`src/rtl/uart_file_xfer_ctrl_pkg.sv`:
```
// Shared constants for the UART file-transfer host: command bytes,
// iob_uart register map, FSM state types and a byte-extract helper.
package uart_file_xfer_ctrl_pkg;

   localparam logic [7:0] CMD_SEND = 8'd2;
   localparam logic [7:0] CMD_RECV = 8'd3;
   localparam logic [7:0] CMD_END  = 8'd4;

   localparam logic [2:0] REG_WRITE_WAIT = 3'd1;
   localparam logic [2:0] REG_DIV        = 3'd2;
   localparam logic [2:0] REG_DATA       = 3'd3;
   localparam logic [2:0] REG_SOFT_RESET = 3'd4;
   localparam logic [2:0] REG_READ_VALID = 3'd5;
   localparam logic [2:0] REG_RXEN       = 3'd6;

   typedef enum logic [1:0] {OP_WRITE, OP_GETCHAR, OP_PUTCHAR} io_op_t;

   typedef enum logic [1:0] {BIO_IDLE, BIO_RD1, BIO_RD2, BIO_GAP} bio_state_t;

   typedef enum logic [3:0] {
      ST_IDLE, ST_INIT, ST_CMD_GET, ST_DISPATCH, ST_SND_HDR,
      ST_SND_DATA, ST_RCV_HDR, ST_RCV_DATA, ST_DONE
   } xfer_state_t;

   // Byte i of a little-endian word.
   function automatic logic [7:0] byte_of(logic [31:0] w, logic [1:0] i);
      return w[{i, 3'b000} +: 8];
   endfunction

endpackage

```
`src/rtl/uart_file_xfer_ctrl_if.sv`:
```
// iob_uart register bus plus the word-read / byte-write memory ports.
interface uart_file_xfer_ctrl_if #(parameter int MEM_ADDR_W = 20);
   logic                  uart_sel;
   logic [2:0]            uart_addr;
   logic                  uart_wr;
   logic                  uart_rd;
   logic [31:0]           uart_di;
   logic [31:0]           uart_do;
   logic                  mem_ren;
   logic [MEM_ADDR_W-1:0] mem_raddr;
   logic [31:0]           mem_rdata;
   logic                  mem_wen;
   logic [MEM_ADDR_W-1:0] mem_waddr;
   logic [7:0]            mem_wdata;

   modport master (
      output uart_sel, uart_addr, uart_wr, uart_rd, uart_di,
      output mem_ren, mem_raddr, mem_wen, mem_waddr, mem_wdata,
      input  uart_do, mem_rdata
   );

   modport slave (
      input  uart_sel, uart_addr, uart_wr, uart_rd, uart_di,
      input  mem_ren, mem_raddr, mem_wen, mem_waddr, mem_wdata,
      output uart_do, mem_rdata
   );
endinterface

```
`src/rtl/uart_file_xfer_ctrl_byte_io.sv`:
```
// iob_uart bus sequencer: single-cycle register writes, GETCHAR and PUTCHAR.
// rdy is high whenever a new op can be taken; a write is retired on
// acceptance so consecutive writes reach the bus on consecutive cycles.
module uart_file_xfer_ctrl_byte_io
   import uart_file_xfer_ctrl_pkg::*;
#(
   parameter int unsigned POLL_GAP = 0
) (
   input  logic        clk,
   input  logic        rst,
   input  logic        req,
   input  io_op_t      op,
   input  logic [2:0]  wr_addr,
   input  logic [31:0] wr_data,
   output logic        rdy,
   output logic [7:0]  rbyte,
   output logic        sel,
   output logic        wr,
   output logic        rd,
   output logic [2:0]  addr,
   output logic [31:0] di,
   input  logic [31:0] dout
);
   bio_state_t  st;
   logic        get_op;
   logic        data_ph;
   logic [7:0]  tx_byte;
   logic [15:0] gap_cnt;

   assign rdy = (st == BIO_IDLE);

   // Two-cycle reads; status polls repeat until the ready condition holds.
   always_ff @(posedge clk or posedge rst) begin
      if (rst) begin
         st <= BIO_IDLE; sel <= 1'b0; wr <= 1'b0; rd <= 1'b0;
         addr <= '0; di <= '0; rbyte <= '0;
         get_op <= 1'b0; data_ph <= 1'b0; tx_byte <= '0; gap_cnt <= '0;
      end else begin
         case (st)
            BIO_IDLE: begin
               sel <= 1'b0; wr <= 1'b0; rd <= 1'b0;
               if (req) begin
                  if (op == OP_WRITE) begin
                     sel <= 1'b1; wr <= 1'b1; addr <= wr_addr; di <= wr_data;
                  end else begin
                     get_op  <= (op == OP_GETCHAR);
                     tx_byte <= wr_data[7:0];
                     data_ph <= 1'b0;
                     sel <= 1'b1; rd <= 1'b1;
                     addr <= (op == OP_GETCHAR) ? REG_READ_VALID : REG_WRITE_WAIT;
                     st <= BIO_RD1;
                  end
               end
            end
            BIO_RD1: st <= BIO_RD2;
            BIO_RD2: begin
               st <= BIO_RD1;
               if (data_ph) begin
                  rbyte <= dout[7:0]; sel <= 1'b0; rd <= 1'b0; st <= BIO_IDLE;
               end else if (get_op && dout != '0) begin
                  addr <= REG_DATA; data_ph <= 1'b1;
               end else if (!get_op && dout == '0) begin
                  rd <= 1'b0; wr <= 1'b1; addr <= REG_DATA; di <= {24'd0, tx_byte};
                  st <= BIO_IDLE;
               end else if (POLL_GAP != 0) begin
                  sel <= 1'b0; rd <= 1'b0; gap_cnt <= 16'(POLL_GAP); st <= BIO_GAP;
               end
            end
            BIO_GAP: begin
               if (gap_cnt == 16'd1) begin
                  sel <= 1'b1; rd <= 1'b1; st <= BIO_RD1;
               end else begin
                  gap_cnt <= gap_cnt - 16'd1;
               end
            end
            default: st <= BIO_IDLE;
         endcase
      end
   end
endmodule

```
`src/rtl/uart_file_xfer_ctrl.sv`:
```
// Host-side UART file-transfer controller: inits the UART, reads command
// bytes, streams memory out (cmd 2), stores an incoming file (cmd 3),
// echoes other bytes as console chars and stops on cmd 4.
module uart_file_xfer_ctrl
   import uart_file_xfer_ctrl_pkg::*;
#(
   parameter int          UART_DIV   = 868,
   parameter int          MEM_ADDR_W = 20,
   parameter int unsigned POLL_GAP   = 0
) (
   input  logic                        clk,
   input  logic                        rst,
   input  logic                        start,
   input  logic [31:0]                 tx_size,
   uart_file_xfer_ctrl_if.master       bus,
   output logic                        char_valid,
   output logic [7:0]                  char_data,
   output logic [31:0]                 rx_size,
   output logic                        busy,
   output logic                        done
);
   xfer_state_t           st;
   logic                  req, pending, rdy;
   io_op_t                op;
   logic [2:0]            io_addr;
   logic [31:0]           io_data;
   logic [7:0]            rbyte, cmd;
   logic [31:0]           cnt, tx_len, word, rx_shift;
   logic [1:0]            bidx, ph;
   logic                  mem_ren, mem_wen;
   logic [MEM_ADDR_W-1:0] mem_raddr, mem_waddr;
   logic [7:0]            mem_wdata;
   logic                  acc, fin, issue;

   assign acc   = req & rdy;
   assign fin   = pending & rdy;
   assign issue = ~req & ~pending;

   assign bus.mem_ren   = mem_ren;
   assign bus.mem_raddr = mem_raddr;
   assign bus.mem_wen   = mem_wen;
   assign bus.mem_waddr = mem_waddr;
   assign bus.mem_wdata = mem_wdata;

   uart_file_xfer_ctrl_byte_io #(.POLL_GAP(POLL_GAP)) u_io (
      .clk(clk), .rst(rst), .req(req), .op(op), .wr_addr(io_addr), .wr_data(io_data),
      .rdy(rdy), .rbyte(rbyte),
      .sel(bus.uart_sel), .wr(bus.uart_wr), .rd(bus.uart_rd),
      .addr(bus.uart_addr), .di(bus.uart_di), .dout(bus.uart_do)
   );

   // Protocol FSM: issues byte ops, owns counters, memory ports and status.
   always_ff @(posedge clk or posedge rst) begin
      if (rst) begin
         st <= ST_IDLE; req <= 1'b0; pending <= 1'b0; op <= OP_WRITE;
         io_addr <= '0; io_data <= '0; cmd <= '0; cnt <= '0; tx_len <= '0;
         word <= '0; rx_shift <= '0; bidx <= '0; ph <= '0;
         mem_ren <= 1'b0; mem_raddr <= '0; mem_wen <= 1'b0; mem_waddr <= '0; mem_wdata <= '0;
         char_valid <= 1'b0; char_data <= '0; rx_size <= '0; busy <= 1'b0; done <= 1'b0;
      end else begin
         char_valid <= 1'b0; mem_ren <= 1'b0; mem_wen <= 1'b0;
         if (acc) begin req <= 1'b0; pending <= (op != OP_WRITE); end
         if (fin) pending <= 1'b0;
         case (st)
            ST_IDLE: if (start) begin
               busy <= 1'b1; req <= 1'b1; op <= OP_WRITE;
               io_addr <= REG_SOFT_RESET; io_data <= 32'd1; cnt <= '0; st <= ST_INIT;
            end
            ST_INIT: if (acc) begin
               cnt <= cnt + 32'd1; req <= 1'b1;
               case (cnt[1:0])
                  2'd0:    begin io_addr <= REG_SOFT_RESET; io_data <= '0; end
                  2'd1:    begin io_addr <= REG_DIV; io_data <= 32'(UART_DIV); end
                  2'd2:    begin io_addr <= REG_RXEN; io_data <= 32'd1; end
                  default: begin req <= 1'b0; st <= ST_CMD_GET; end
               endcase
            end
            ST_CMD_GET: begin
               if (issue) begin req <= 1'b1; op <= OP_GETCHAR; end
               if (fin) begin cmd <= rbyte; st <= ST_DISPATCH; end
            end
            ST_DISPATCH: begin
               case (cmd)
                  CMD_SEND: begin tx_len <= tx_size; bidx <= '0; st <= ST_SND_HDR; end
                  CMD_RECV: begin bidx <= '0; st <= ST_RCV_HDR; end
                  CMD_END:  begin busy <= 1'b0; done <= 1'b1; st <= ST_DONE; end
                  default:  begin char_valid <= 1'b1; char_data <= cmd; st <= ST_CMD_GET; end
               endcase
            end
            ST_SND_HDR: begin
               if (issue) begin
                  req <= 1'b1; op <= OP_PUTCHAR; io_data <= {24'd0, byte_of(tx_len, bidx)};
               end
               if (fin) begin
                  bidx <= bidx + 2'd1; ph <= '0; cnt <= '0;
                  if (bidx == 2'd3) st <= (tx_len[31:2] == '0) ? ST_CMD_GET : ST_SND_DATA;
               end
            end
            ST_SND_DATA: begin
               case (ph)
                  2'd0: begin mem_ren <= 1'b1; mem_raddr <= cnt[MEM_ADDR_W-1:0]; ph <= 2'd1; end
                  2'd1: ph <= 2'd2;
                  2'd2: begin word <= bus.mem_rdata; ph <= 2'd3; end
                  default: begin
                     if (issue) begin
                        req <= 1'b1; op <= OP_PUTCHAR; io_data <= {24'd0, byte_of(word, bidx)};
                     end
                     if (fin) begin
                        bidx <= bidx + 2'd1;
                        if (bidx == 2'd3) begin
                           ph <= '0; cnt <= cnt + 32'd1;
                           if (cnt + 32'd1 == {2'b00, tx_len[31:2]}) st <= ST_CMD_GET;
                        end
                     end
                  end
               endcase
            end
            ST_RCV_HDR: begin
               if (issue) begin req <= 1'b1; op <= OP_GETCHAR; end
               if (fin) begin
                  rx_shift <= {rbyte, rx_shift[31:8]}; bidx <= bidx + 2'd1;
                  if (bidx == 2'd3) begin
                     rx_size <= {rbyte, rx_shift[31:8]}; cnt <= '0;
                     st <= ({rbyte, rx_shift[31:8]} == '0) ? ST_CMD_GET : ST_RCV_DATA;
                  end
               end
            end
            ST_RCV_DATA: begin
               if (issue) begin req <= 1'b1; op <= OP_GETCHAR; end
               if (fin) begin
                  mem_wen <= 1'b1; mem_waddr <= cnt[MEM_ADDR_W-1:0]; mem_wdata <= rbyte;
                  cnt <= cnt + 32'd1;
                  if (cnt + 32'd1 == rx_size) st <= ST_CMD_GET;
               end
            end
            ST_DONE: ;
            default: st <= ST_IDLE;
         endcase
      end
   end
endmodule

```
`src/flat_wrapper.sv`:
```
// flat-port wrapper written by rule: the top's interface ports become plain ports
module uart_file_xfer_ctrl_flat import uart_file_xfer_ctrl_pkg::*;
#(
   parameter int          UART_DIV   = 868,
   parameter int          MEM_ADDR_W = 20,
   parameter int unsigned POLL_GAP   = 0
)
  (clk, rst, start, tx_size, char_valid, char_data, rx_size, busy, done, bus_uart_sel, bus_uart_addr, bus_uart_wr, bus_uart_rd, bus_uart_di, bus_mem_ren, bus_mem_raddr, bus_mem_wen, bus_mem_waddr, bus_mem_wdata, bus_uart_do, bus_mem_rdata);
  uart_file_xfer_ctrl_if #(.MEM_ADDR_W(MEM_ADDR_W)) bus_i ();
  input  logic clk;
  input  logic rst;
  input  logic start;
  input  logic [31:0] tx_size;
  output logic char_valid;
  output logic [7:0] char_data;
  output logic [31:0] rx_size;
  output logic busy;
  output logic done;
  output wire logic [$bits(bus_i.uart_sel)-1:0] bus_uart_sel;
  output wire logic [$bits(bus_i.uart_addr)-1:0] bus_uart_addr;
  output wire logic [$bits(bus_i.uart_wr)-1:0] bus_uart_wr;
  output wire logic [$bits(bus_i.uart_rd)-1:0] bus_uart_rd;
  output wire logic [$bits(bus_i.uart_di)-1:0] bus_uart_di;
  output wire logic [$bits(bus_i.mem_ren)-1:0] bus_mem_ren;
  output wire logic [$bits(bus_i.mem_raddr)-1:0] bus_mem_raddr;
  output wire logic [$bits(bus_i.mem_wen)-1:0] bus_mem_wen;
  output wire logic [$bits(bus_i.mem_waddr)-1:0] bus_mem_waddr;
  output wire logic [$bits(bus_i.mem_wdata)-1:0] bus_mem_wdata;
  input wire logic [$bits(bus_i.uart_do)-1:0] bus_uart_do;
  input wire logic [$bits(bus_i.mem_rdata)-1:0] bus_mem_rdata;
  assign bus_uart_sel = bus_i.uart_sel;
  assign bus_uart_addr = bus_i.uart_addr;
  assign bus_uart_wr = bus_i.uart_wr;
  assign bus_uart_rd = bus_i.uart_rd;
  assign bus_uart_di = bus_i.uart_di;
  assign bus_mem_ren = bus_i.mem_ren;
  assign bus_mem_raddr = bus_i.mem_raddr;
  assign bus_mem_wen = bus_i.mem_wen;
  assign bus_mem_waddr = bus_i.mem_waddr;
  assign bus_mem_wdata = bus_i.mem_wdata;
  assign bus_i.uart_do = bus_uart_do;
  assign bus_i.mem_rdata = bus_mem_rdata;
  uart_file_xfer_ctrl #(.UART_DIV(UART_DIV), .MEM_ADDR_W(MEM_ADDR_W), .POLL_GAP(POLL_GAP)) u_core (.clk(clk), .rst(rst), .start(start), .tx_size(tx_size), .bus(bus_i), .char_valid(char_valid), .char_data(char_data), .rx_size(rx_size), .busy(busy), .done(done));
endmodule
```
`config.mk`:
```
export PLATFORM = asap7
export DESIGN_NAME = uart_file_xfer_ctrl_flat
export DESIGN_NICKNAME = d
export VERILOG_FILES = /design/src/rtl/uart_file_xfer_ctrl_pkg.sv /design/src/rtl/uart_file_xfer_ctrl_if.sv /design/src/rtl/uart_file_xfer_ctrl_byte_io.sv /design/src/rtl/uart_file_xfer_ctrl.sv /design/src/flat_wrapper.sv
export SDC_FILE = /design/constraint.sdc
export NUM_CORES = 1
export LEC_CHECK = 0
export BUFFER_PORTS_ARGS = -buffer_cell BUFx2_ASAP7_75t_R
export CAP_MARGIN = 25
export CORE_ASPECT_RATIO = 1.75
export CORE_MARGIN = 1
export CORE_UTILIZATION = 35
export CORNER = TC
export DETAILED_ROUTE_END_ITERATION = 10
export PLACE_DENSITY = 0.55
export SLEW_MARGIN = 20
export SYNTH_ARGS = -nofsm -noshare
export SYNTH_HDL_FRONTEND = slang
export SYNTH_HIERARCHICAL = 1
export SYNTH_MINIMUM_KEEP_SIZE = 0
export SYNTH_SLANG_ARGS = --single-unit
```
`constraint.sdc`:
```
# times in ps, capacitances in fF
create_clock -name clk -period 1120 [get_ports clk]
set_input_delay 224 -clock clk [delete_from_list [all_inputs] [get_ports clk]]
set_output_delay 224 -clock clk [all_outputs]
set_load 2 [all_outputs]
```
`asap7_excerpts/config.mk`:
```
# Excerpt of asap7/config.mk
# A value set with ?= is a default, which the design's own settings replace.
export DONT_USE_CELLS          = *x1p*_ASAP7* *xp*_ASAP7*
export DONT_USE_CELLS          += SDF* ICG*
export IO_PLACER_H             ?= M4
export IO_PLACER_V             ?= M5
export PLACE_DENSITY ?= 0.60
export MIN_ROUTING_LAYER       ?= M2
export MIN_CLK_ROUTING_LAYER   ?= M4
export MAX_ROUTING_LAYER       ?= M7
```
`asap7_excerpts/tech.lef`:
```
# Excerpt of asap7/lef/asap7_tech_1x_201209.lef
LAYER M2
  TYPE ROUTING ;
  DIRECTION HORIZONTAL ;
  WIDTH 0.018 ;
  PITCH 0.045 0.036 ;
END M2
LAYER M3
  TYPE ROUTING ;
  DIRECTION VERTICAL ;
  PITCH 0.036 ;
  WIDTH 0.018 ;
END M3
LAYER M4
  TYPE ROUTING ;
  DIRECTION HORIZONTAL ;
  PITCH 0.048 ;
  WIDTH 0.024 ;
END M4
LAYER M5
  TYPE ROUTING ;
  DIRECTION VERTICAL ;
  PITCH 0.048 ;
  WIDTH 0.024 ;
END M5
LAYER M6
  TYPE ROUTING ;
  DIRECTION HORIZONTAL ;
  PITCH 0.064 ;
  WIDTH 0.032 ;
END M6
LAYER M7
  TYPE ROUTING ;
  DIRECTION VERTICAL ;
  PITCH 0.064 ;
  WIDTH 0.032 ;
  TYPE ROUTING ;
  DIRECTION VERTICAL ;
END M7
# Excerpt of asap7/lef/asap7sc7p5t_28_R_1x_220121a.lef
SITE asap7sc7p5t
  CLASS CORE ;
  SIZE 0.054 BY 0.270 ;
END asap7sc7p5t
```
`asap7_excerpts/setRC.tcl`:
```
# Excerpt of asap7/setRC.tcl
# Resistance in kohm and capacitance in fF, per um of wire. Final timing uses extracted values instead.
set_layer_rc -layer M2 -resistance 4.62311E-02 -capacitance 1.84542E-01
set_layer_rc -layer M3 -resistance 3.63251E-02 -capacitance 1.53955E-01
set_layer_rc -layer M4 -resistance 2.03083E-02 -capacitance 1.89434E-01
set_layer_rc -layer M5 -resistance 1.93005E-02 -capacitance 1.71593E-01
set_layer_rc -layer M6 -resistance 1.18619E-02 -capacitance 1.76146E-01
set_layer_rc -layer M7 -resistance 1.25311E-02 -capacitance 1.47030E-01
set_wire_rc -signal -resistance 3.23151E-02 -capacitance 1.73323E-01
set_wire_rc -clock -resistance 5.13971E-02 -capacitance 1.44549E-01
```
`asap7_excerpts/cells.lib`:
```
/* An excerpt, not the whole library; the values are those that the flow read. It holds, for a
   selection of cell families, the type with the most instances after synthesis of the first run. It
   also covers part of the worst setup path after synthesis of the first run. Some of that path's
   arcs have their delay table, in full. The other tables are samples, cut to their first index
   points. Units and nominal conditions, the same in each file, are given once. Everything else is
   left out. */
/* asap7/lib/NLDM/asap7sc7p5t_INVBUF_RVT_TT_nldm_220122.lib.gz */
library (asap7sc7p5t_INVBUF_RVT_TT_nldm_211120) {
  delay_model : table_lookup;
  capacitive_load_unit (1,ff);
  leakage_power_unit : "1pW";
  time_unit : "1ps";
  voltage_unit : "1V";
  input_threshold_pct_fall : 50;
  input_threshold_pct_rise : 50;
  nom_temperature : 25;
  nom_voltage : 0.7;
  output_threshold_pct_fall : 50;
  output_threshold_pct_rise : 50;
  slew_lower_threshold_pct_fall : 10;
  slew_lower_threshold_pct_rise : 10;
  slew_upper_threshold_pct_fall : 90;
  slew_upper_threshold_pct_rise : 90;
  operating_conditions (PVT_0P7V_25C) {
    process : 1;
    temperature : 25;
    voltage : 0.7;
  }
  lu_table_template (delay_template_7x7_x1) {
    variable_1 : input_net_transition;
    variable_2 : total_output_net_capacitance;
  }
  cell (BUFx6f_ASAP7_75t_R) {
    area : 0.1458;
    pin (Y) {
      direction : output;
      function : "A";
      timing () {
        related_pin : "A";
        timing_sense : positive_unate;
        timing_type : combinational;
        cell_fall (delay_template_7x7_x1) {
          index_1 ("5, 10, 20, 40, 80, 160, 320");
          index_2 ("2.88, 5.76, 11.52, 23.04, 46.08, 92.16, 184.32");
          values ( \
            "15.8558, 18.1043, 21.8641, 28.5753, 41.4033, 66.7055, 117.228", \
            "17.6858, 19.9362, 23.7036, 30.4251, 43.2495, 68.5685, 119.083", \
            "21.2604, 23.4789, 27.2467, 33.9522, 46.7578, 72.028, 122.543", \
            "27.2737, 29.6023, 33.501, 40.2615, 53.0502, 78.4474, 128.971", \
            "35.5785, 38.1133, 42.1747, 49.1103, 61.9839, 87.2891, 137.748", \
            "46.8189, 49.6562, 54.0969, 61.3466, 74.2953, 99.6163, 150.213", \
            "62.2754, 65.5446, 70.569, 78.3292, 91.6669, 116.761, 167" \
          );
        }
      }
    }
    pin (A) {
      direction : input;
      capacitance : 1.20287;
    }
  }
  cell (INVx1_ASAP7_75t_R) {
    area : 0.04374;
    leakage_power () {
      value : 51.1588;
    }
    pin (Y) {
      direction : output;
      function : "!A";
    }
    pin (A) {
      direction : input;
      capacitance : 0.619928;
    }
  }
}
/* asap7/lib/NLDM/asap7sc7p5t_OA_RVT_TT_nldm_211120.lib.gz */
library (asap7sc7p5t_OA_RVT_TT_nldm_211120) {
  power_lut_template (power_template_7x7_x1) {
    variable_1 : input_transition_time;
    variable_2 : total_output_net_capacitance;
  }
  cell (OA21x2_ASAP7_75t_R) {
    area : 0.10206;
    leakage_power () {
      value : 177.822;
    }
    pin (Y) {
      direction : output;
      function : "(A1 * B) + (A2 * B)";
      internal_power () {
        related_pin : "B";
        when : "(!A1 * A2)";
        rise_power (power_template_7x7_x1) {
          index_1 ("5, 10, 20");
          index_2 ("1.44, 2.88, 5.76");
          values ( \
            "0.171632, 0.179926, 0.188341", \
            "0.167973, 0.176017, 0.184647", \
            "0.163838, 0.167562, 0.176935" \
          );
        }
      }
    }
    pin (A1) {
      direction : input;
      capacitance : 0.554684;
    }
    pin (A2) {
      direction : input;
      capacitance : 0.584891;
    }
    pin (B) {
      direction : input;
      capacitance : 0.572654;
    }
  }
}
/* asap7/lib/NLDM/asap7sc7p5t_SEQ_RVT_TT_nldm_220123.lib */
library (asap7sc7p5t_SEQ_RVT_TT_nldm_220123) {
  power_lut_template (passive_power_template_7x1) {
    variable_1 : input_transition_time;
  }
  cell (DFFASRHQNx1_ASAP7_75t_R) {
    area : 0.37908;
    leakage_power () {
      value : 288.555;
    }
    pin (QN) {
      direction : output;
      function : "IQN";
    }
    pin (CLK) {
      direction : input;
      capacitance : 0.462899;
      internal_power () {
        when : "(!D * !RESETN * !SETN * !QN)";
        rise_power (passive_power_template_7x1) {
          index_1 ("5, 10");
          values ( \
            "0.267014, 0.264108" \
          );
        }
      }
    }
    pin (D) {
      direction : input;
      capacitance : 0.561679;
    }
    pin (RESETN) {
      direction : input;
      capacitance : 0.73979;
    }
    pin (SETN) {
      direction : input;
      capacitance : 1.07945;
    }
    ff (IQN,IQNN) {
      clear : "!SETN";
      clocked_on : "CLK";
      next_state : "!D";
      preset : "!RESETN";
    }
  }
}
/* asap7/lib/NLDM/asap7sc7p5t_SIMPLE_RVT_TT_nldm_211120.lib.gz */
library (asap7sc7p5t_SIMPLE_RVT_TT_nldm_211120) {
  lu_table_template (delay_template_7x7_x1) {
    variable_1 : input_net_transition;
    variable_2 : total_output_net_capacitance;
  }
  cell (AND2x4_ASAP7_75t_R) {
    area : 0.1458;
    pin (Y) {
      direction : output;
      function : "(A * B)";
      timing () {
        related_pin : "B";
        timing_sense : positive_unate;
        timing_type : combinational;
        cell_fall (delay_template_7x7_x1) {
          index_1 ("5, 10, 20, 40, 80, 160, 320");
          index_2 ("2.88, 5.76, 11.52, 23.04, 46.08, 92.16, 184.32");
          values ( \
            "18.3162, 21.3482, 26.6195, 36.3017, 55.1706, 92.8013, 167.824", \
            "19.9531, 23.0185, 28.2811, 37.9827, 56.8738, 94.4759, 169.524", \
            "23.5853, 26.6441, 31.7598, 41.4438, 60.4536, 98.0235, 173.079", \
            "29.9107, 33.0329, 38.357, 48.0821, 66.9339, 104.49, 179.53", \
            "38.7101, 42.114, 47.6299, 57.5061, 76.3985, 113.999, 188.973", \
            "51.1006, 54.7865, 60.7765, 70.838, 89.8479, 127.557, 202.445", \
            "68.4431, 72.7594, 79.2852, 89.8106, 108.917, 146.392, 221.453" \
          );
        }
      }
    }
    pin (A) {
      direction : input;
      capacitance : 1.02282;
    }
    pin (B) {
      direction : input;
      capacitance : 0.986417;
    }
  }
  cell (OR3x1_ASAP7_75t_R) {
    area : 0.08748;
    pin (Y) {
      direction : output;
      function : "(A) + (B) + (C)";
      timing () {
        related_pin : "A";
        timing_sense : positive_unate;
        timing_type : combinational;
        cell_fall (delay_template_7x7_x1) {
          index_1 ("5, 10, 20, 40, 80, 160, 320");
          index_2 ("0.72, 1.44, 2.88, 5.76, 11.52, 23.04, 46.08");
          values ( \
            "25.7458, 29.3404, 35.2803, 45.5561, 64.7056, 102.143, 176.808", \
            "26.7856, 30.3813, 36.3023, 46.604, 65.7187, 103.179, 177.828", \
            "29.6559, 33.2429, 39.1567, 49.4658, 68.614, 106.062, 180.722", \
            "35.1281, 38.7962, 44.7739, 55.0552, 74.2353, 111.694, 186.353", \
            "43.2963, 47.0516, 53.1983, 63.8639, 83.2008, 120.714, 195.362", \
            "55.0486, 59.0514, 65.3853, 75.8466, 95.5756, 133.269, 208.129", \
            "72.1277, 76.5694, 83.3569, 94.335, 113.851, 151.605, 226.904" \
          );
        }
      }
    }
    pin (A) {
      direction : input;
      capacitance : 0.591509;
    }
    pin (B) {
      direction : input;
      capacitance : 0.553062;
    }
    pin (C) {
      direction : input;
      capacitance : 0.553348;
    }
  }
}
```
==> Cells and area after synthesis of the first run, for the excerpt's cell types <==
{ "synth_cells_by_type": {"columns": ["cell_type", "n", "total_area_um2"], "rows": [
  ["DFFASRHQNx1", 318, 120.547],
  ["INVx1", 246, 10.760],
  ["OA21x2", 209, 21.331],
  ["OR3x1", 57, 4.986],
  ["BUFx6f", 8, 1.166],
  ["AND2x4", 1, 0.146],
  ["other types (35)", 925, 93.968],
  ["all cells", 1764, 252.905]
]} }

==> Worst setup path after synthesis of the first run, arc by arc <==
OpenSTA, ideal clock, no wires.
{ "synth_path_start": {"kind": "input-to-reg", "port_arrival_ps": 224.0} }
{ "synth_arcs": {"columns": ["cell_type", "pins", "edges", "in_slew_ps", "load_fF", "arc_delay_ps"], "rows": [
  ["INVx1", "A->Y", "rise->fall", 0.0, 0.54, 3.7],
  ["AND4x1", "C->Y", "fall->fall", 4.6, 1.87, 19.5],
  ["AO211x2", "C->Y", "fall->fall", 16.1, 2.38, 28.0],
  ["OR4x1", "B->Y", "fall->fall", 13.9, 1.03, 38.0],
  ["OR5x1", "A->Y", "fall->fall", 16.3, 0.51, 37.5],
  ["OR5x1", "E->Y", "fall->fall", 14.5, 0.51, 46.0],
  ["OR5x1", "E->Y", "fall->fall", 14.5, 0.58, 46.5],
  ["AO22x2", "B2->Y", "fall->fall", 15.1, 1.20, 27.7],
  ["BUFx6f", "A->Y", "fall->fall", 10.9, 5.22, 19.8],
  ["OR3x1", "A->Y", "fall->fall", 10.6, 0.99, 28.3],
  ["AND2x4", "B->Y", "fall->fall", 13.9, 0.56, 18.9]
]} }
{ "synth_capture": {"arrival_ps": 538.1, "required_time_ps": 1112.3, "setup_slack_ps": 574.3} }

==> results.md, run 1 <==
* Root Driver: BUFx8
* Final setup TNS at 0 ps
* Routed Antenna Nets at 0
* Total length of routed wires at 6.90 mm
* Cell Area, Placed at 285 um2
* Vias/cell at 7.27
* Fin util at 40.9%
* Worst-path fanout max at 19
* Number of global-route vias before repair at 16400
* Top_reg_cell synth: DFFASRHQNx1
* Final clock skew at 9.87 ps
* Worst hold-check path type: flip-flop to flip-flop
* HPWL Detailed at 5.23 mm
* Max_slew headroom at 22.6%
* Critical path's slowest cell: DFFASRHQNx1
* N_diodes at 0
* Worst setup SP type: flip-flop
* Minimum clock period at 638 ps
* Synth warn at 34
* Share of the yosys chip area belonging to registers at 47.7%
* Share of layout cells above drive strength 1 at 29.6%
* Worst Setup Path Type: flip-flop to flip-flop
* Worst IR Drop VDD at 0.00229 V
* GRT Total Usage at 9.67%
* Post-Syn Area per Cell at 0.143 um2
* Worst R2R Path Depth at 10
* First-pass GRT wire length at 10.1 mm
* DR vias at 18400
* Status: finished, final reports clean
* Post-CTS Setup Inserts at 0
* Final Max Tran Viols at 0
* Grt ovf at 0
* Pin count of the biggest net entering global routing at 123
* Number of cells on the worst hold path at 1
* Leakage at 196 nW
* WP data required at 1210 ps
* Post-CTS sizing at 0
* Mapped Cells at 1764
* Initial drt markers at 518
* WP data arrival at 728 ps
* DR pass1 iterations at 4
* Ys async rst share at 100%
* Synth Register Bits at 318
* CTS tree: built
* Fin cells at 2530
* Cts bufs inserted at 18
* Htree depth at 1
* Final Hold Viols at 0
* Die Footprint at 838 um2
* IO Pins at 230
* Sinks on Clock Net at 318
* Port buffer count at 229
* Die width at 22.3 um
* Unrepaired setup endpoints after global routing: no
* Cells after DPL at 2495
* Core area at 716 um2
* Final setup viols at 0
* CP endpoint kind: flip-flop
* Cells along the critical path: INVx1 > AND4x1 > AO222x2 > OR4x1 > OR5x1 > OR5x1 > OR5x1 > AO22x2 > OR3x1 > AND2x4
* Final Cycle Share at 57.0%
* Hold buffer count at CTS at 0
* Synth Cell Area at 253 um2
* Starting Density at 35.3%
* GPL Wtd Cong at 0.614
* Clock latency at the later pin of the worst-skew pair at 95 ps
* Avg WL per Cell at 2.73 um
* Area growth syn-to-layout at 15.9%
* CTS clk-pin slew, worst paths at 18 ps
* Row count at 131
* Unique masters post-synth at 41
* Post-route cell area at 293 um2
* Crit path top cell by count: OR5x1
* Slowest cell delay on critical path at 118 ps
* Most frequent cells in the layout: 318 x DFFASRHQNx1, 318 x TIEHIx1, 244 x INVx1
* Die Y at 37.6 um
* Final net count at 2356
* Pwr/cell area at 6290 nW/um2
* Number of remaining DRC errors at 0
* Max Fclk at 1.57 GHz
* Worst-margin pin slew at 248 ps
* Maximum buffer depth of the clock tree at 3
* Max cap viols at 0
## metrics by stage
stage / power [mW] / hold WS (ps) / worst slack [ps]
2_1_floorplan: 1.41 / 55.3 / 224
3_3_place_gp: 1.60 / 57.6 / 505
3_5_place_dp: 1.60 / 58.6 / 492
4_1_cts: 1.85 / 58.1 / 493
5_1_grt: 1.91 / 59.2 / 474
6_report: 1.84 / 57.6 / 482
## path summary, 6_finish.rpt
check	startpoint	end	slack, ps
max reg2reg	u_core/st[2]	u_core/st[2]	482
min	u_core/rx_size[22]	u_core/rx_size[22]	58
min in group asynchronous	rst	u_core/bus.mem_ren	145
min reg2reg	u_core/rx_size[22]	u_core/rx_size[22]	58
max in group asynchronous	rst	u_core/cmd[6]	790
max	u_core/st[2]	u_core/st[2]	482
## per-layer routing
metal	up-vias	track usage, %	wire length, um
M2	10700	20.8	2570
M1	6609	-	-
M3	909	21.9	3700
M6	0	0	0
M4	150	1.98	434
M7	-	0.0133	0
M5	0	1.99	190
## kinds of logic after synthesis
group / count (synthesis) / synth area share [%]
and+or+nand+nor: 506 / 18.6
AOI/OAI and AO/OA: 498 / 20.9
buffers and inverters: 359 / 7.75
DFF: 318 / 47.7
xor gates and xnor gates: 80 / 5.07
other: 3 / 0.0519
## sequential cells by signal, indices dropped and copies added, names as in the netlist, 9 cells and up
signal	count
u_core/cnt	32
u_core/rx_size	32
u_core/tx_len	32
u_core/u_io/di	32
u_core/word	32
u_core/rx_shift	24
u_core/bus.mem_raddr	20
u_core/bus.mem_waddr	20
u_core/u_io/gap_cnt	16
u_core/io_data	9
## worst max-delay path: cells and delay by family, from the launching register on
family / cells / cell delay (ps)
flops: 1 / 118
simple gates: 7 / 324
compound gates: 2 / 112
buf+inv: 1 / 71
## cell type report
class,instances,area (um2)
Clock inverter,8,1.22
Clock buffer,23,6.14
Timing Repair Buffer,248,19.2
Tie cell,341,14.9
Inverter,246,10.8
Fill cell,3656,423
Sequential cell,318,121
Tap cell,262,7.64
Multi-Input combinational cell,1084,113
## cells in the mapped netlist, types with 5 or more instances
master	instances	area, um2
OAI21x1	24	2.80
AND2x2	27	2.36
AND5x1	10	1.17
AO32x1	31	3.62
OA21x2	209	21.3
OA211x2	44	5.13
XNOR2x2	67	10.7
NAND2x1	185	16.2
AO22x1	5	0.656
OA22x2	5	0.729
OR2x2	16	1.40
XOR2x2	13	2.08
AO21x1	113	9.89
NOR3x1	10	1.60
AO221x1	5	0.729
OR4x1	36	3.67
OR5x1	21	2.45
BUFx6f	8	1.17
NOR2x1	24	2.10
BUFx2	104	7.58
AND4x1	28	2.86
DFFASRHQNx1	318	121
INVx1	246	10.8
AND3x1	90	7.87
AOI21x1	46	5.37
OR3x1	57	4.99
## report_power, final
part | switching (mW) | total [mW] | internal (mW)
sequential | 0.150 | 0.687 | 0.537
clock | 0.124 | 0.243 | 0.119
combinational | 0.461 | 0.914 | 0.453
Note: power is estimated with default switching activity, not from simulation.
==> run 2, diff against run 1 <==
==> constraint.sdc (replaced) <==
# times in ps, capacitances in fF
create_clock -name clk -period 625 [get_ports clk]
set_input_delay 125 -clock clk [delete_from_list [all_inputs] [get_ports clk]]
set_output_delay 125 -clock clk [all_outputs]
set_load 2 [all_outputs]
==> run 2 against run 1 <==
Net effect: clock-buffer cell count is 2 higher; critical path depth is the same; wire length is 0.12% higher; register-to-register slack worse by 440 ps; clock skew increased by 1.3 ps; non-clock buffer count grew 23; core utilization grew 0.16 points; fmax increased by 10%; critical path type unchanged; critical endpoint unchanged; highest routed layer unchanged.
==> results.md, run 2 (synthesized netlist as in run 1, its figures left out) <==
* Status: finished, final reports clean
* Core area at 716 um2 (unchanged)
* Post-CTS sizing at 0 (unchanged)
* R2R setup slack at 45 ps (-436 ps)
* Crit path launch: u_core/cnt[8]
* Final setup TNS at 0 ps (unchanged)
* Initial drt markers at 427 (-18%)
* Sinks on Clock Net at 318 (unchanged)
* Die Y at 37.6 um (unchanged)
* IO Pins at 230 (unchanged)
* DR top layer: M5
* Post-route cell area at 294 um2 (+0.40%)
* Hold buffer count at CTS at 0 (unchanged)
* Final Hold Viols at 0 (unchanged)
* WP data arrival at 661 ps (-66 ps)
* DR vias at 18500 (+0.83%)
* Final Cycle Share at 92.7% (+36 points)
* Slowest cell delay on critical path at 83 ps (-36 ps)
* WL M4 at 470 um (+8.3%)
* Worst-path fanout max at 14 (-5)
* Most frequent cells in the layout: 318 x DFFASRHQNx1, 318 x TIEHIx1, 244 x INVx1
* Number of global-route vias before repair at 16700 (+1.6%)
* Critical path's slowest cell: OR3x1
* Cells along the critical path: OR4x1 > OR3x1 > OR3x1 > OA211x2 > OA33x2 > OR4x1 > OR5x1 > AO22x2 > OR3x1 > AND2x4
* Leakage at 199 nW (+1.4%)
* Pin count of the biggest net entering global routing at 91 (-26%)
* DR WL M3 at 3.67 mm (-0.97%)
* Final Total Pwr at 3.30 mW (+79%)
* Area growth syn-to-layout at 16.4%
* Cells after DPL at 2522 (+1.1%)
* Worst Setup Path Type: flip-flop to flip-flop
* Avg WL per Cell at 2.70 um (-0.79%)
* Worst hold-check path type: input port to async pin
* Routed Antenna Nets at 0 (unchanged)
* R2r startpoint: u_core/cnt[8]
* Worst R2R Path Depth at 10 (unchanged)
* First-pass GRT wire length at 10.2 mm (+0.15%)
* Final net count at 2379 (+0.98%)
* Fin cells at 2553 (+0.91%)
* Starting Density at 35.3% (unchanged)
* Pwr/cell area at 11200 nW/um2 (+78%)
* Max cap viols at 0 (unchanged)
* WP data required at 707 ps (-503 ps)
* Fin util at 41.1% (+0.16 points)
* Max Fclk at 1.73 GHz (+10%)
* Fillers at 3743 (+2.4%)
* Cts bufs inserted at 18 (unchanged)
* Worst IR Drop VDD at 0.00344 V (+50%)
* Die Footprint at 838 um2 (unchanged)
* Fin worst setup slack at 45.5 ps (-436 ps)
* DRT M2 WL at 2.54 mm (-1.1%)
* Die width at 22.3 um (unchanged)
* CTS clk-pin slew, worst paths at 18 ps (about the same)
* Worst setup SP type: flip-flop
* Grt ovf at 0 (unchanged)
* Vias/cell at 7.26 (about the same)
* Post-CTS Setup Inserts at 0 (unchanged)
* DR pass1 iterations at 4 (unchanged)
* Maximum buffer depth of the clock tree at 3 (unchanged)
* Clock latency at the later pin of the worst-skew pair at 93 ps (about the same)
* Minimum clock period at 580 ps (-58.6 ps)
* Total length of routed wires at 6.91 mm (+0.12%)
* CP endpoint kind: flip-flop
* Crit path top cell by count: OR3x1
* GRT Total Usage at 9.66% (-0.018 points)
* Dpl ws at 60.3 ps (-432 ps)
* Number of remaining DRC errors at 0 (unchanged)
* Final setup viols at 0 (unchanged)
* Max_slew headroom at 21.0% (-1.6 points)
* R2R Path End: u_core/st[2]
* GPL Wtd Cong at 0.599 (-2.4%)
* Final Max Tran Viols at 0 (unchanged)
* CTS tree: built
* HPWL Detailed at 5.26 mm (+0.49%)
* Row count at 131 (unchanged)
* N_diodes at 0 (unchanged)
* Cell Area, Placed at 287 um2 (+0.86%)
* Worst-margin pin slew at 253 ps (+5.03 ps)
* Share of layout cells above drive strength 1 at 30.3% (+0.71 points)
* Htree depth at 1 (unchanged)
* Port buffer count at 229 (unchanged)
* Root Driver: BUFx8
* Unrepaired setup endpoints after global routing: no
* Final clock skew at 11.2 ps (+1.34 ps)
* WHS at 45.5 ps (-12.2 ps)
==> run 2: cell types whose count changed in the layout (fill, tap and decap cells not counted), sizes merged <==
| cell | change |
|---|---|
| INV | -2 |
| BUF | +25 |
==> run 2: final cells by class <==
cell class	instances	area [um2]	share of cell area [%]
clock buffers	25	6.18	2.10
flip-flops and latches	318	121	41.0
multi-input cells	1084	113	38.3
inverters	246	10.8	3.69
clock inverters	6	1.06	0.362
tie cells	341	14.9	5.07
well taps	262	7.64	2.60
repair buffers	271	20.5	6.96
==> run 2: worst max-delay path by stage <==
stage | to | cells past startpoint | slack [ps]
after global placement | u_core/st[2] | 10 | 65
after CTS | u_core/st[2] | 10 | 53
after global routing | u_core/st[2] | 10 | 33
after detailed placement | u_core/st[2] | 10 | 60
after floorplan | u_core/st[2] | 13 | 116
final | u_core/st[2] | 10 | 45
==> run 2: per-layer routing <==
| layer | global-route usage (%) | up-vias |
|---|---|---|
| M7 | 0 | - |
| M6 | 0 | 0 |
| M5 | 2.26 | 0 |
| M4 | 1.71 | 144 |
| M3 | 21.5 | 1014 |
| M2 | 21.2 | 10700 |
| M1 | - | 6655 |
==> run 2: where the power goes <==
group,switching (mW),internal (mW)
sequential,0.231,0.962
combinational,0.859,0.813
clock,0.219,0.212
total,1.31,1.99
==> run 2: worst max-delay path, delay by kind of cell, from the launching register on <==
| family | cells | cell delay (ps) |
|---|---|---|
| simple gates | 7 | 348 |
| compound gates | 3 | 129 |
| flops | 1 | 82 |
==> run 3, diff against run 2 <==
--- a/config.mk
+++ b/config.mk
@@ -12,7 +12,7 @@
 export CORE_UTILIZATION = 35
 export CORNER = TC
 export DETAILED_ROUTE_END_ITERATION = 10
-export PLACE_DENSITY = 0.55
+export PLACE_DENSITY = 0.57
 export SLEW_MARGIN = 20
 export SYNTH_ARGS = -nofsm -noshare
 export SYNTH_HDL_FRONTEND = slang
==> constraint.sdc (replaced) <==
# times in ps, capacitances in fF
create_clock -name clk -period 480 [get_ports clk]
set_input_delay 96 -clock clk [delete_from_list [all_inputs] [get_ports clk]]
set_output_delay 96 -clock clk [all_outputs]
set_load 2 [all_outputs]
==> run 3 against run 2 <==
Net effect: the run now ends with negative setup slack unresolved; register-to-register slack got worse by 55 ps; worst hold slack got worse by 25 ps; clock-buffer cell count decreased by 1; sequential power up 31%; clock power grew 34%; core utilization is 0.93 points higher; clock skew down 0.88 ps; non-clock buffer count grew 63; critical path type unchanged.
==> results.md, run 3 (synthesized netlist as in run 1, its figures left out) <==
* Status: complete, but fails checks
* Failing checks: negative setup slack
* CP endpoint kind: flip-flop
* Cells after DPL at 2580 (+2.3%)
* Fin worst setup slack at -9.55 ps (-55.0 ps)
* DR vias at 18800 (+1.4%)
* HPWL Detailed at 5.29 mm (+0.68%)
* Worst Setup Path Type: flip-flop to flip-flop
* N_diodes at 0 (unchanged)
* GPL Wtd Cong at 0.594 (-0.90%)
* Max_slew headroom at 32.9% (+12 points)
* Starting Density at 35.3% (unchanged)
* Initial drt markers at 499 (+17%)
* CTS clk-pin slew, worst paths at 18 ps (about the same)
* Max cap viols at 0 (unchanged)
* Crit path launch: u_core/cnt[5]
* IO Pins at 230 (unchanged)
* Final setup TNS at -24.4 ps (-24.4 ps)
* Leakage at 214 nW (+7.2%)
* Worst setup SP type: flip-flop
* Sinks on Clock Net at 318 (unchanged)
* Cts bufs inserted at 18 (unchanged)
* Avg WL per Cell at 2.62 um (-3.3%)
* Final setup viols at 3 (+3)
* GRT Total Usage at 9.58% (-0.072 points)
* Final net count at 2442 (+2.6%)
* Storage element area at 121 um2 (unchanged)
* Routed Antenna Nets at 0 (unchanged)
* WP data arrival at 572 ps (-89 ps)
* Fin cells at 2615 (+2.4%)
* Core area at 716 um2 (unchanged)
* CTS tree: built
* Max Fclk at 2.04 GHz (+18%)
* Worst IR Drop VDD at 0.00444 V (+29%)
* Clock latency at the later pin of the worst-skew pair at 95 ps (about the same)
* Final Total Pwr at 4.38 mW (+33%)
* Number of global-route vias before repair at 16600 (-0.20%)
* Final clock skew at 10.3 ps (-0.878 ps)
* Final Cycle Share at 102% (+9.3 points)
* Fillers at 3628 (-3.1%)
* Die Y at 37.6 um (unchanged)
* Htree depth at 1 (unchanged)
* Worst hold-check path type: input port to async pin
* Final Hold Viols at 0 (unchanged)
* Worst-path fanout max at 9 (-5)
* Vias/cell at 7.18 (-1.0%)
* Final Max Tran Viols at 0 (unchanged)
* Area occupied by multi-input gates at 113 um2 (+0.29%)
* Area growth syn-to-layout at 19.0%
* Root Driver: BUFx8
* R2r startpoint: u_core/cnt[5]
* DR pass1 iterations at 4 (unchanged)
* Total length of routed wires at 6.84 mm (-0.94%)
* Most frequent cells in the layout: 318 x DFFASRHQNx1, 318 x TIEHIx1, 244 x INVx1
* Port buffer count at 229 (unchanged)
* Minimum clock period at 490 ps (-90.0 ps)
* Pwr/cell area at 14500 nW/um2 (+30%)
* Maximum buffer depth of the clock tree at 3 (unchanged)
* Fin util at 42.0% (+0.93 points)
* WP data required at 563 ps (-144 ps)
* First-pass GRT wire length at 10.0 mm (-1.0%)
* Pin count of the biggest net entering global routing at 82 (-9.9%)
* Number of remaining DRC errors at 0 (unchanged)
* Row count at 131 (unchanged)
* Share of layout cells above drive strength 1 at 32.4% (+2.0 points)
* Die Footprint at 838 um2 (unchanged)
* Die width at 22.3 um (unchanged)
* Worst-margin pin slew at 215 ps (-38.1 ps)
* Grt ovf at 0 (unchanged)
* Unrepaired setup endpoints after global routing: yes
run 3: critical path: stages, from the launching register on:
cell,delay [ps]
DFFASRHQNx1,63
OR3x2,47
OR3x1,42
BUFx6f,27
OR4x2,53
AO21x1,25
OR5x1,40
OR5x1,41
OR5x1,39
AO22x2,38
OR3x1,36
AND2x4,20
run 3: report_power, final:
group          internal, mW  switching [mW]  total (mW)
combinational          1.10            1.14        2.24
sequential             1.25           0.306        1.56
clock                 0.292           0.286       0.578
total                  2.65            1.73        4.38
run 3: path summary, 6_finish.rpt:
check	slack, ps	to	cells after the start
max	-10	u_core/st[2]	11
min	21	u_core/bus.mem_raddr[4]	2
max reg2reg	-10	u_core/st[2]	11
min reg2reg	58	u_core/rx_size[22]	1
max in group asynchronous	309	u_core/char_data[3]	3
min in group clk	22	u_core/word[11]	2
run 3: metrics by stage:
| step | instance area (um2) | hold slack, ps | setup slack [ps] |
|---|---|---|---|
| after floorplan | 268 | 55.3 | -8.42 |
| after global placement | 293 | 58.5 | -5.37 |
| after detailed placement | 293 | 58.3 | -10.2 |
| after CTS | 301 | 17.5 | -3.09 |
| after global routing | 301 | 16.9 | -12.5 |
| final | 301 | 20.9 | -9.55 |
run 3: timing repair:
action,in CTS,in global routing
pin swaps,15,14
resized for setup,6,1
setup endpoints to repair,3,3
hold buffers,0,0
setup buffers,5,0
run 3: cell type report:
type                       instances  area share (%)
tap                              262            2.54
timing repair buffer             334            8.87
clock buffer                      24            2.15
clock inverter                     6           0.300
multi-input combinational       1084            37.5
sequential                       318            40.1
inverter                         246            3.60
tie                              341            4.96
run 3: metal layers:
| metal | routed length, um | vias up | global-route usage (%) |
|---|---|---|---|
| M2 | 2440 | 10800 | 20.8 |
| M3 | 3640 | 1088 | 21.3 |
| M6 | 0 | 0 | 0 |
| M4 | 516 | 135 | 1.78 |
| M5 | 240 | 0 | 2.60 |
| M7 | 0 | - | 0 |
| M1 | - | 6779 | - |
